[config.mk]
export PLATFORM = ihp-sg13g2
export DESIGN_NAME = ext_mem_req_arbiter
export DESIGN_NICKNAME = d
export VERILOG_FILES = /design/src/rtl/ext_mem_req_arbiter.sv
export SDC_FILE = /design/constraint.sdc
export NUM_CORES = 1
export LEC_CHECK = 0
export BUFFER_PORTS_ARGS = -buffer_cell sg13g2_buf_4
export CAP_MARGIN = 25
export CORE_AREA = 18 18 190 151
export DETAILED_ROUTE_END_ITERATION = 10
export DIE_AREA = 0 0 208 169
export SLEW_MARGIN = 20
export SYNTH_ARGS = -nofsm -noshare
export SYNTH_HDL_FRONTEND = slang
export SYNTH_SLANG_ARGS = --single-unit
[constraint.sdc]
create_clock -name clk -period 0.9 [get_ports clk]
set_input_delay 0.18 -clock clk [delete_from_list [all_inputs] [get_ports clk]]
set_output_delay 0.18 -clock clk [all_outputs]
set_load 0.005 [all_outputs]
[src/rtl/ext_mem_req_arbiter.sv]
// Shares one external memory request/response port between the demand-miss path and the
// next-line prefetcher. One block transaction in flight; demand has priority with a
// starvation guard for prefetch; a watchdog aborts stalled transactions.
module ext_mem_req_arbiter #(
  parameter int unsigned ADDR_WIDTH      = 16,
  parameter int unsigned DATA_WIDTH      = 40,
  parameter int unsigned BEATS_PER_BLOCK = 8,
  parameter int unsigned STARVE_LIMIT    = 4,
  parameter int unsigned TIMEOUT_CYCLES  = 256
) (
  input  logic                  clk,
  input  logic                  arst_n,
  input  logic                  i_halt,
  input  logic                  i_dmd_req_valid,
  input  logic [ADDR_WIDTH-1:0] i_dmd_req_addr,
  input  logic                  i_pf_req_valid,
  input  logic [ADDR_WIDTH-1:0] i_pf_req_addr,
  output logic                  o_dmd_gnt,
  output logic                  o_pf_gnt,
  output logic                  o_mem_req_valid,
  output logic [ADDR_WIDTH-1:0] o_mem_req_addr,
  input  logic [DATA_WIDTH-1:0] i_mem_data,
  input  logic                  i_mem_data_valid,
  output logic                  o_mem_ready,
  output logic [DATA_WIDTH-1:0] o_rsp_data,
  output logic                  o_dmd_rsp_valid,
  output logic                  o_pf_rsp_valid,
  output logic                  o_dmd_done,
  output logic                  o_pf_done,
  output logic                  o_timeout,
  output logic                  o_busy
);

  localparam int unsigned BeatW = $clog2(BEATS_PER_BLOCK);
  localparam int unsigned TmoW  = $clog2(TIMEOUT_CYCLES);
  localparam logic [BeatW-1:0] LastBeat  = BeatW'(BEATS_PER_BLOCK - 1);
  localparam logic [TmoW-1:0]  TmoLast   = TmoW'(TIMEOUT_CYCLES - 1);
  localparam logic [2:0]       StarveMax = 3'(STARVE_LIMIT);

  typedef enum logic [1:0] {StIdle, StIssue, StWait} state_e;

  state_e                state_q, state_d;
  logic                  owner_q, owner_d;  // 1: prefetch owns the transaction
  logic [ADDR_WIDTH-1:0] addr_q, addr_d;
  logic [BeatW-1:0]      beat_q, beat_d;
  logic [2:0]            starve_q, starve_d;
  logic [TmoW-1:0]       tmo_q, tmo_d;
  logic [DATA_WIDTH-1:0] rsp_data_q, rsp_data_d;
  logic                  dmd_rsp_valid_q, dmd_rsp_valid_d;
  logic                  pf_rsp_valid_q, pf_rsp_valid_d;
  logic                  dmd_done_q, dmd_done_d;
  logic                  pf_done_q, pf_done_d;
  logic                  timeout_q, timeout_d;
  logic                  pick_pf;

  // Next-state, arbitration, beat handling and combinational port outputs.
  always_comb begin
    state_d         = state_q;
    owner_d         = owner_q;
    addr_d          = addr_q;
    beat_d          = beat_q;
    starve_d        = starve_q;
    tmo_d           = tmo_q;
    rsp_data_d      = rsp_data_q;
    dmd_rsp_valid_d = 1'b0;
    pf_rsp_valid_d  = 1'b0;
    dmd_done_d      = 1'b0;
    pf_done_d       = 1'b0;
    timeout_d       = 1'b0;
    o_dmd_gnt       = 1'b0;
    o_pf_gnt        = 1'b0;
    o_mem_req_valid = 1'b0;
    o_mem_req_addr  = '0;
    pick_pf         = i_pf_req_valid & (~i_dmd_req_valid | (starve_q == StarveMax));

    if (i_halt) begin
      // Everything else holds; the response-side registers clear.
      rsp_data_d = '0;
    end else begin
      unique case (state_q)
        StIdle: begin
          if (i_dmd_req_valid || i_pf_req_valid) begin
            owner_d = pick_pf;
            addr_d  = pick_pf ? i_pf_req_addr : i_dmd_req_addr;
            if (pick_pf || !i_pf_req_valid) begin
              starve_d = '0;
            end else if (starve_q != StarveMax) begin
              starve_d = starve_q + 3'd1;
            end
            state_d = StIssue;
          end
        end
        StIssue: begin
          o_mem_req_valid = 1'b1;
          o_mem_req_addr  = addr_q;
          o_dmd_gnt       = ~owner_q;
          o_pf_gnt        = owner_q;
          tmo_d           = '0;
          state_d         = StWait;
        end
        StWait: begin
          if (i_mem_data_valid) begin
            // A beat on the final watchdog cycle wins over the abort.
            rsp_data_d      = i_mem_data;
            dmd_rsp_valid_d = ~owner_q;
            pf_rsp_valid_d  = owner_q;
            tmo_d           = '0;
            if (beat_q == LastBeat) begin
              dmd_done_d = ~owner_q;
              pf_done_d  = owner_q;
              beat_d     = '0;
              state_d    = StIdle;
            end else begin
              beat_d = beat_q + 1'b1;
            end
          end else if (tmo_q == TmoLast) begin
            timeout_d = 1'b1;
            beat_d    = '0;
            tmo_d     = '0;
            state_d   = StIdle;
          end else begin
            tmo_d = tmo_q + 1'b1;
          end
        end
        default: state_d = StIdle;
      endcase
    end
  end

  // State and registered-output flops with asynchronous active-low reset.
  always_ff @(posedge clk or negedge arst_n) begin
    if (!arst_n) begin
      state_q         <= StIdle;
      owner_q         <= 1'b0;
      addr_q          <= '0;
      beat_q          <= '0;
      starve_q        <= '0;
      tmo_q           <= '0;
      rsp_data_q      <= '0;
      dmd_rsp_valid_q <= 1'b0;
      pf_rsp_valid_q  <= 1'b0;
      dmd_done_q      <= 1'b0;
      pf_done_q       <= 1'b0;
      timeout_q       <= 1'b0;
    end else begin
      state_q         <= state_d;
      owner_q         <= owner_d;
      addr_q          <= addr_d;
      beat_q          <= beat_d;
      starve_q        <= starve_d;
      tmo_q           <= tmo_d;
      rsp_data_q      <= rsp_data_d;
      dmd_rsp_valid_q <= dmd_rsp_valid_d;
      pf_rsp_valid_q  <= pf_rsp_valid_d;
      dmd_done_q      <= dmd_done_d;
      pf_done_q       <= pf_done_d;
      timeout_q       <= timeout_d;
    end
  end

  assign o_mem_ready     = (state_q == StWait) & ~i_halt;
  assign o_busy          = (state_q != StIdle);
  assign o_rsp_data      = rsp_data_q;
  assign o_dmd_rsp_valid = dmd_rsp_valid_q;
  assign o_pf_rsp_valid  = pf_rsp_valid_q;
  assign o_dmd_done      = dmd_done_q;
  assign o_pf_done       = pf_done_q;
  assign o_timeout       = timeout_q;

endmodule
==> flow_metrics.py, run 1 <==
metrics = {
    "run_status": {
        "status": "finished with violations",
        "violations": "fanout limit, setup timing",
    },
    "drt": {
        "ant_nets": 0,
        "viasPerCell": 5.62,
        "wl_per_cell_um": 27.3,
        "dr.pass1.iters": 4,
        "drc": 0,
        "drt-initial-drc-count": 202,
        "vias": 3646,
        "drt_wl_total_mm": 17.7,
    },
    "critical_path": {
        "crit_fanout": 6,
        "critical_path_class": "flip-flop to output port",
        "timing.rr.end": "tmo_q[3]$_DFFE_PN0P_",
        "worstRegToRegCells": 8,
        "start_kind": "flip-flop",
        "crit_path_start": "state_q[1]$_DFFE_PN0P_",
        "endpoint_kind": "output port",
        "timing.rr.start": "state_q[1]$_DFFE_PN0P_",
        "crit_end": "o_mem_req_addr[7]",
        "critical_path_arrival_ps": 980,
        "required_ps": 720,
        "r2r_setup_slack_ps": -170,
    },
    "yosys": {
        "synth_comb_area_leader": "compound AO/OA/AOI/OAI gates",
        "ys_top_cells_by_area": "dfrbpq_1 60%, a22oi_1 9.8%, inv_1 5.6%",
        "avgSynthCellArea_sq_um": 17.0,
        "yosys_warnings": 1,
        "syn_inst": 373,
        "yosys.area_share.simple_pct": 14.1,
        "synth_ff_type": "dfrbpq_1",
        "synth-seq-cells": 78,
        "synth_top_area_share_pct": 60.3,
        "synth_xor_area_share_pct": 0,
        "ys_seq_area_share_pct": 60.3,
        "syn_area_sq_um": 6340,
        "ys_types": 22,
        "synthMuxAreaShare_pct": 0,
        "synth_nets": 451,
        "synthMostInstantiatedCell": "dfrbpq_1",
        "yosys.area.top_type": "dfrbpq_1",
        "synthTopCellsByCount": "78 x dfrbpq_1, 65 x inv_1, 57 x a22oi_1, 29 x nand2_1, 25 x nor3_1",
        "synth_compound_area_share_pct": 17.1,
    },
    "flow_run": {
        "maxCapViolCount": 0,
    },
    "clocking": {
        "root_buffer": "buf_8",
        "cts_buffers": 17,
        "cts_htree_levels": 4,
        "clk_path_buf_depth": 2,
        "clk_latency_ps": 300,
        "cts_tree": "built",
        "cts.sinks": 78,
        "cts.clk_slew.worst_paths_ps": 30,
    },
    "sta": {
        "timing.final.ws_setup_ps": -259,
        "whs_ps": 58.4,
        "layout_min_cycle_time_ps": 1160,
        "slew_headroom_pct": 90.2,
        "fin_skew_ps": 10.9,
        "max_freq_ghz": 0.862,
        "hold_viol_final": 0,
        "setup_viol": 99,
        "worstMarginPinSlew_ps": 247,
        "drv_slew": 0,
        "drv_fanout": 1,
        "rsz0062_at_grt": "yes",
        "fin_crit_sh_pct": 129,
    },
    "finish": {
        "ff_latch_area_sq_um": 3830,
        "finalNetCount": 714,
        "diodes": 0,
        "fin_area_sq_um": 10900,
        "area_delta_synth_final_pct": 72.4,
        "fill_cells": 1227,
        "multi_input_area_sq_um": 2280,
        "drive_gt1_share_pct": 41.8,
    },
    "floorplan": {
        "pin_count": 144,
        "initial_core_util_pct": 28.8,
        "die_x_um": 208,
        "tap-cell-count": 0,
        "row_count": 34,
        "design.core.area_sq_um": 22000,
        "dieArea_sq_um": 35200,
        "die_y_um": 169,
    },
    "placement": {
        "hpwl_mm": 13.5,
        "gp_congestion": 0.584,
        "io_buffer_count": 143,
        "dpl_cell_area_sq_um": 9150,
    },
    "global_routing": {
        "grt_pass1_wl_mm": 26.5,
        "first_global_vias": 3870,
        "grt_max_degree": 17,
        "track_usage_pct": 6.67,
        "grt_antenna_before_repair": 0,
        "grt-ovfl-total": 0,
    },
    "power_and_ir_drop": {
        "powerDensity_nw_per_um2": 1230,
        "power_w": 0.0135,
        "ir_drop_uv": 22700,
        "leakage_nw": 801,
    },
    "min_path": {
        "hp-class": "input port to flip-flop",
    },
}
## placed cells by master (no fill, tap or decap), types with 2 or more instances in the layout
master	instances
nand3_1	6
a22oi_1	57
nor2_2	3
nor2b_1	3
and2_1	5
nand4_1	5
dfrbpq_1	73
nor2b_2	3
nand2_1	29
nor4_2	5
nor3_1	5
buf_1	84
dfrbpq_2	5
buf_8	28
a21o_2	2
nor3_2	21
nand2b_2	2
a21oi_2	12
and3_1	3
inv_2	2
o21ai_1	18
inv_1	65
buf_4	153
buf_16	18
a21oi_1	11
a21o_1	5
nand3b_1	2
buf_2	16
nor2_1	5
## flip-flops by register name, indices dropped and copies added (netlist names)
name	cells
addr_q	16
starve_q	3
state_q	2
o_pf_rsp_valid	1
tmo_q	8
o_timeout	1
o_rsp_data	40
o_dmd_rsp_valid	1
o_pf_done	1
o_dmd_done	1
owner_q	1
beat_q	3
## what timing repair did
action                                  4_1_cts  5_1_grt
resized for setup                            59       46
setup buffers                                35       17
hold buffers                                  0        0
endpoints found under the setup margin       90       99
pin swaps                                    15       20
## worst min path at each step
stage | start | to | slack (ps) | depth (start not counted)
detailed placement | addr_q[14]$_DFFE_PN0P_ | addr_q[14]$_DFFE_PN0P_ | 290 | 2
global route | i_mem_data[37] | o_rsp_data[37]$_DFFE_PN0P_ | 40 | 3
floorplan | owner_q$_DFFE_PN0P_ | o_dmd_rsp_valid$_DFF_PN0_ | 270 | 1
finish | i_pf_req_addr[4] | addr_q[4]$_DFFE_PN0P_ | 60 | 3
CTS | i_pf_req_addr[12] | addr_q[12]$_DFFE_PN0P_ | 40 | 3
global placement | addr_q[14]$_DFFE_PN0P_ | addr_q[14]$_DFFE_PN0P_ | 290 | 2
## final cells by class
| class | count | share of cell area (%) |
|---|---|---|
| clock inverter | 2 | 0.0996 |
| multi-input combinational | 205 | 20.8 |
| clock buffer | 30 | 7.72 |
| sequential | 78 | 35.1 |
| timing repair buffer | 269 | 33.0 |
| inverter | 65 | 3.27 |
## critical path, stage by stage (launching register included)
cell      delay [ps]
dfrbpq_2         180
nand2b_2         120
buf_8            100
buf_8             80
nor3_2            90
buf_4            120
## report_power, final
group | internal, W | switching, W
clock | 0.00282 | 0.00118
combinational | 0.00186 | 0.00150
sequential | 0.00584 | 0.000272
total | 0.0105 | 0.00295
## cells by family after synthesis
family	count (synthesis)
and+or+nand+nor	100
AOI/OAI and AO/OA	105
buffers and inverters	90
DFF	78
## stage by stage
step	setup WS [ps]	util (%)	setup TNS, ps	std cells
2_1_floorplan	-11.7	-	-14.6	373
3_3_place_gp	-85.6	41.5	-3890	581
3_5_place_dp	-132	41.5	-5460	581
4_1_cts	-277	47.8	-14110	639
5_1_grt	-319	49.6	-19670	649
6_report	-259	49.6	-13260	649
## layer usage
metal / routed length [um] / part of all wire [%] / vias to the layer above / global-route usage [%]
Metal3: 8480 / 48 / 95 / 11.6
Metal1: - / - / 1888 / -
Metal2: 8700 / 49 / 1663 / 15.1
Metal4: 528 / 3.0 / 0 / 0.351
Metal5: 0 / 0 / - / 0
(Power assumes the default switching activity.)
==> run 2: changes to the inputs <==
--- a/config.mk
+++ b/config.mk
@@ -10,6 +10,7 @@
 export CORE_AREA = 18 18 190 151
 export DETAILED_ROUTE_END_ITERATION = 10
 export DIE_AREA = 0 0 208 169
+export SKIP_CTS_REPAIR_TIMING = 1
 export SLEW_MARGIN = 20
 export SYNTH_ARGS = -nofsm -noshare
 export SYNTH_HDL_FRONTEND = slang
==> run 2 against run 1 <==
Global-route usage is 0.33 points lower. Largest power group unchanged. Hold slack worse by 5.2 ps. The run still ends with fanout limit, setup timing unresolved. Routed wire length is 1.4% lower. Power is 0.54% lower. Critical path depth stayed put.
==> flow_metrics.py, run 2 (synthesized netlist as in run 1, its figures left out) <==
metrics = {
    "clocking": {
        "clk_latency_ps": 300,
        "cts.sinks": 78,
        "root_buffer": "buf_8",
        "cts_buffers": 17,
        "cts_htree_levels": 4,
        "cts_tree": "built",
        "clk_path_buf_depth": 2,
        "cts.clk_slew.worst_paths_ps": 30,
    },
    "critical_path": {
        "timing.rr.end": "starve_q[1]$_DFFE_PN0P_",
        "timing.rr.start": "state_q[1]$_DFFE_PN0P_",
        "endpoint_kind": "output port",
        "crit_path_start": "state_q[1]$_DFFE_PN0P_",
        "worstRegToRegCells": 9,
        "critical_path_arrival_ps": 980,
        "crit_fanout": 8,
        "start_kind": "flip-flop",
        "required_ps": 720,
        "critical_path_class": "flip-flop to output port",
        "r2r_setup_slack_ps": -200,
    },
    "sta": {
        "fin_skew_ps": 9.43,
        "worstMarginPinSlew_ps": 256,
        "drv_slew": 0,
        "hold_viol_final": 0,
        "slew_headroom_pct": 89.8,
        "layout_min_cycle_time_ps": 1160,
        "drv_fanout": 1,
        "setup_viol": 99,
        "max_freq_ghz": 0.866,
        "timing.final.ws_setup_ps": -255,
        "fin_crit_sh_pct": 128,
        "rsz0062_at_grt": "yes",
    },
    "placement": {
        "gp_congestion": 0.584,
        "dpl_cell_area_sq_um": 9150,
        "dpl.cell_count": 581,
        "io_buffer_count": 143,
        "hpwl_mm": 13.5,
    },
    "power_and_ir_drop": {
        "p_switching_w": 0.00292,
        "leakage_nw": 800,
        "power_frac_clock_pct": 29.9,
        "sw_frac_of_total_pct": 21.8,
        "powerDensity_nw_per_um2": 1220,
        "p_int_w": 0.0105,
        "comb_power_share_pct": 24.5,
        "seqPwrFrac_pct": 45.6,
        "ir_drop_uv": 22600,
    },
    "finish": {
        "drive_gt1_share_pct": 43.5,
        "diodes": 0,
        "fin_cells": 635,
        "largest_reg_flops": 40,
        "fin_area_sq_um": 10900,
        "finalNetCount": 700,
        "area_delta_synth_final_pct": 72.7,
        "fin_util_pct": 49.7,
        "final_cell_mix": "154 x buf_4, 73 x dfrbpq_1, 71 x buf_1",
        "layout_commonest_cell": "buf_4",
    },
    "run_status": {
        "violations": "fanout limit, setup timing",
        "status": "finished with violations",
    },
    "min_path": {
        "hp-start": "i_pf_req_addr[2]",
        "hold_end": "addr_q[2]$_DFFE_PN0P_",
        "hold_path_depth": 3,
        "hp-class": "input port to flip-flop",
    },
    "drt": {
        "dr.pass1.iters": 5,
        "vias": 3510,
        "wl_per_cell_um": 27.5,
        "drt-initial-drc-count": 166,
        "viasPerCell": 5.53,
        "ant_nets": 0,
        "drt_wl_total_mm": 17.5,
        "wirelength_metal2_mm": 8.58,
        "route.metal3.wl_mm": 8.39,
        "wl_metal4_um": 496,
        "drc": 0,
    },
    "global_routing": {
        "grt_antenna_before_repair": 0,
        "grtUsagemetal3_pct": 11.4,
        "use_metal4_pct": 0.113,
        "grt-ovfl-total": 0,
        "gr-usage-metal2_pct": 14.0,
        "busiest_layer": "Metal2",
        "grt_max_degree": 17,
        "grt_pass1_wl_mm": 25.0,
        "track_usage_pct": 6.34,
        "first_global_vias": 3678,
    },
    "flow_run": {
        "maxCapViolCount": 0,
    },
    "floorplan": {
        "die_x_um": 208,
        "dieArea_sq_um": 35200,
        "initial_core_util_pct": 28.8,
        "die_y_um": 169,
        "row_count": 34,
        "design.core.area_sq_um": 22000,
        "pin_count": 144,
        "tap-cell-count": 0,
    },
}
[run 2: cell count changes in the layout (fill, tap and decap cells not counted), moves of 2 or more]
cell	before	now
a21oi_1	11	5
buf_2	16	14
buf_8	28	24
buf_16	18	22
a21oi_2	12	18
buf_1	84	71
[run 2: routing by layer]
layer	share of wire (%)	vias up
Metal1	-	1864
Metal2	49	1583
Metal3	48	63
Metal4	2.8	0
Metal5	0	-
[run 2: layout make-up]
cell class	count	area, sq um
Clock inverter	2	10.9
Sequential cell	78	3830
Timing Repair Buffer	255	3600
Clock buffer	30	844
Inverter	65	356
Multi-Input combinational cell	205	2310
Fill cell	1230	11100
[run 2: worst max path at each step]
stage / end / slack [ps] / cells past startpoint
2_1_floorplan: tmo_q[7]$_DFFE_PN0P_ / -10 / 6
3_3_place_gp: o_rsp_data[12]$_DFFE_PN0P_ / -90 / 6
3_5_place_dp: o_rsp_data[22]$_DFFE_PN0P_ / -130 / 7
4_1_cts: o_dmd_gnt / -360 / 5
5_1_grt: o_mem_req_addr[12] / -320 / 5
6_report: o_mem_req_addr[12] / -260 / 5
[run 2: stage by stage]
step | hold WS, ps | TNS, ps | total power, W | worst slack, ps
after floorplan | 270 | -14.6 | 0.00719 | -11.7
after global placement | 288 | -3890 | 0.00854 | -85.6
after detailed placement | 294 | -5460 | 0.00863 | -132
after CTS | 35.2 | -11660 | 0.0127 | -362
after global routing | 35.6 | -21060 | 0.0140 | -315
final | 53.2 | -15490 | 0.0134 | -255
[run 2: worst max-delay path, stage by stage, from the launching register on]
cell and delay (ps):
dfrbpq_2 180, nand2b_2 110, buf_8 100, buf_8 90
nor3_2 90, buf_4 120
[run 2: power groups by stage]
stage	clock [W]	sequential [W]	combinational [W]
2_1_floorplan	0	0.00611	0.00108
3_3_place_gp	0	0.00613	0.00241
3_5_place_dp	0	0.00614	0.00249
4_1_cts	0.00407	0.00611	0.00249
5_1_grt	0.00422	0.00618	0.00358
6_report	0.00400	0.00611	0.00328
==> run 3: changes to the inputs <==
--- a/config.mk
+++ b/config.mk
@@ -5,11 +5,12 @@
 export SDC_FILE = /design/constraint.sdc
 export NUM_CORES = 1
 export LEC_CHECK = 0
+export ABC_AREA = 1
 export BUFFER_PORTS_ARGS = -buffer_cell sg13g2_buf_4
 export CAP_MARGIN = 25
-export CORE_AREA = 18 18 190 151
+export CORE_AREA = 18 18 191 151
 export DETAILED_ROUTE_END_ITERATION = 10
-export DIE_AREA = 0 0 208 169
+export DIE_AREA = 0 0 209 169
 export SKIP_CTS_REPAIR_TIMING = 1
 export SLEW_MARGIN = 20
 export SYNTH_ARGS = -nofsm -noshare
==> run 3 against run 2 <==
The flow still finishes with violations (fanout limit, setup timing). Fmax down 4.2%. Die area grew 0.48%. Utilization decreased by 1.3 points. Flip-flop and latch count stayed put. Critical path depth is 1 higher. Synthesized cell count increased by 7.5%. Register-to-register slack improved by 50 ps. Count of clock-buffer cells in the layout did not move. Final cell count up 3.9%. Critical endpoint is now o_mem_req_addr[15].
==> flow_metrics.py, run 3 <==
metrics = {
    "placement": {
        "gp_congestion": 0.593,
        "io_buffer_count": 143,
        "dpl_cell_area_sq_um": 9210,
        "hpwl_mm": 13.0,
        "place_ws_ps": -135,
    },
    "critical_path": {
        "critical_path_class": "flip-flop to output port",
        "timing.rr.start": "state_q[0]$_DFFE_PN0P_",
        "required_ps": 720,
        "crit_fanout": 6,
        "r2r_setup_slack_ps": -150,
        "endpoint_kind": "output port",
        "critical_path_arrival_ps": 1030,
        "start_kind": "flip-flop",
        "timing.rr.end": "o_rsp_data[24]$_DFFE_PN0P_",
        "worstRegToRegCells": 8,
    },
    "drt": {
        "viasPerCell": 5.35,
        "drc": 0,
        "dr.pass1.iters": 4,
        "ant_nets": 0,
        "drt-initial-drc-count": 134,
        "drt_wl_total_mm": 16.6,
        "wl_per_cell_um": 25.2,
        "vias": 3533,
    },
    "yosys": {
        "ys_seq_area_share_pct": 60.0,
        "ys_top_cells_by_area": "dfrbpq_1 60%, o21ai_1 6.5%, inv_1 6.4%",
        "synth_nets": 479,
        "synthMostInstantiatedCell": "dfrbpq_1",
        "syn_inst": 401,
        "synth_top_area_share_pct": 60.0,
        "synth-seq-cells": 78,
        "yosys.area.top_type": "dfrbpq_1",
        "yosys_warnings": 1,
        "ys_types": 20,
        "syn_area_sq_um": 6370,
        "avgSynthCellArea_sq_um": 15.9,
        "synth_ff_type": "dfrbpq_1",
        "synthTopCellsByCount": "78 x dfrbpq_1, 75 x inv_1, 55 x nand2_1, 46 x o21ai_1, 36 x nor2_1",
    },
    "power_and_ir_drop": {
        "seqPwrFrac_pct": 45.8,
        "ir_drop_uv": 44400,
        "comb_power_share_pct": 23.6,
        "power_w": 0.0131,
        "power_frac_clock_pct": 30.6,
        "powerDensity_nw_per_um2": 1230,
        "p_int_w": 0.0103,
        "p_switching_w": 0.00283,
        "sw_frac_of_total_pct": 21.6,
        "leakage_nw": 817,
    },
    "clocking": {
        "root_buffer": "buf_8",
        "cts_buffers": 17,
        "clk_latency_ps": 300,
        "cts_tree": "built",
        "clk_path_buf_depth": 2,
        "cts.sinks": 78,
        "cts.clk_slew.worst_paths_ps": 30,
        "cts_htree_levels": 4,
    },
    "floorplan": {
        "tap-cell-count": 0,
        "initial_core_util_pct": 28.8,
        "row_count": 34,
        "die_y_um": 169,
        "dieArea_sq_um": 35300,
        "design.core.area_sq_um": 22100,
        "die_x_um": 209,
        "pin_count": 144,
    },
    "flow_run": {
        "maxCapViolCount": 0,
    },
    "sta": {
        "drv_slew": 0,
        "slew_headroom_pct": 92.9,
        "hold_viol_final": 0,
        "layout_min_cycle_time_ps": 1210,
        "whs_ps": 44.8,
        "fin_tns_setup_ps": -12230,
        "worstMarginPinSlew_ps": 177,
        "timing.final.ws_setup_ps": -305,
        "fin_crit_sh_pct": 134,
        "fin_skew_ps": 8.29,
        "drv_fanout": 1,
        "rsz0062_at_grt": "yes",
        "max_freq_ghz": 0.830,
        "setup_viol": 97,
    },
    "global_routing": {
        "grt_pass1_wl_mm": 24.9,
        "grt-ovfl-total": 0,
        "first_global_vias": 3685,
        "track_usage_pct": 6.25,
        "grt_max_degree": 17,
        "grt_antenna_before_repair": 0,
    },
    "finish": {
        "final_cell_mix": "146 x buf_4, 76 x dfrbpq_1, 70 x inv_1",
        "drive_gt1_share_pct": 42.6,
        "fin_area_sq_um": 10700,
        "diodes": 0,
        "finalNetCount": 725,
        "area_delta_synth_final_pct": 68.2,
        "layout_commonest_cell": "buf_4",
        "largest_reg_flops": 40,
    },
    "min_path": {
        "hp-class": "input port to flip-flop",
        "hold_end": "o_rsp_data[17]$_DFFE_PN0P_",
        "hp-start": "i_mem_data[17]",
        "hold_path_depth": 3,
    },
    "run_status": {
        "violations": "fanout limit, setup timing",
        "status": "finished with violations",
    },
}
==> run 3: worst max path at each step <==
stage,from,end,cells past startpoint
global placement,i_mem_data_valid,o_rsp_data[23]$_DFFE_PN0P_,7
floorplan,state_q[0]$_DFFE_PN0P_,starve_q[2]$_DFFE_PN0P_,7
global route,state_q[0]$_DFFE_PN0P_,o_mem_req_addr[15],6
CTS,state_q[0]$_DFFE_PN0P_,o_mem_req_addr[0],6
finish,state_q[0]$_DFFE_PN0P_,o_mem_req_addr[15],6
detailed placement,i_halt,o_mem_req_addr[0],6
==> run 3: layer usage <==
layer	track usage, %	wire length [um]	up-vias
Metal4	0	255	0
Metal1	-	-	1858
Metal3	10.9	7830	61
Metal2	14.5	8520	1614
Metal5	0	0	-
==> run 3: critical path, cell delays in order, from the launching register on <==
cell	delay, ps
dfrbpq_2	190
inv_2	40
nor3_2	150
inv_4	90
buf_8	90
nor2b_2	70
buf_8	90
==> run 3: kinds of logic (layout without fill, tap and decap cells) <==
| group | Yosys count | after routing | synth area share (%) |
|---|---|---|---|
| compound gates | 89 | 89 | 13.2 |
| flops | 78 | 78 | 60.0 |
| buf+inv | 94 | 353 | 8.88 |
| simple gates | 140 | 140 | 17.9 |
==> run 3: final cells by class <==
| class | instances | area, sq um |
|---|---|---|
| repair buffers | 244 | 3380 |
| multi-input cells | 229 | 2210 |
| fillers | 1266 | 11400 |
| inverters | 77 | 439 |
| clock inverters | 2 | 10.9 |
| flip-flops and latches | 78 | 3820 |
| clock buffers | 30 | 844 |
==> run 3: per-stage QoR <==
stage	utilization (%)	cells
global route	48.4	660
finish	48.4	660
detailed placement	41.6	614
CTS	45.4	646
global placement	41.6	614
floorplan	-	401
==> run 3: power groups by stage <==
stage / Sequential (W) / Combinational [W] / Clock [W]
2_1_floorplan: 0.00600 / 0.000987 / 0
5_1_grt: 0.00607 / 0.00336 / 0.00424
3_3_place_gp: 0.00603 / 0.00236 / 0
3_5_place_dp: 0.00605 / 0.00241 / 0
6_report: 0.00602 / 0.00309 / 0.00402
4_1_cts: 0.00601 / 0.00243 / 0.00409
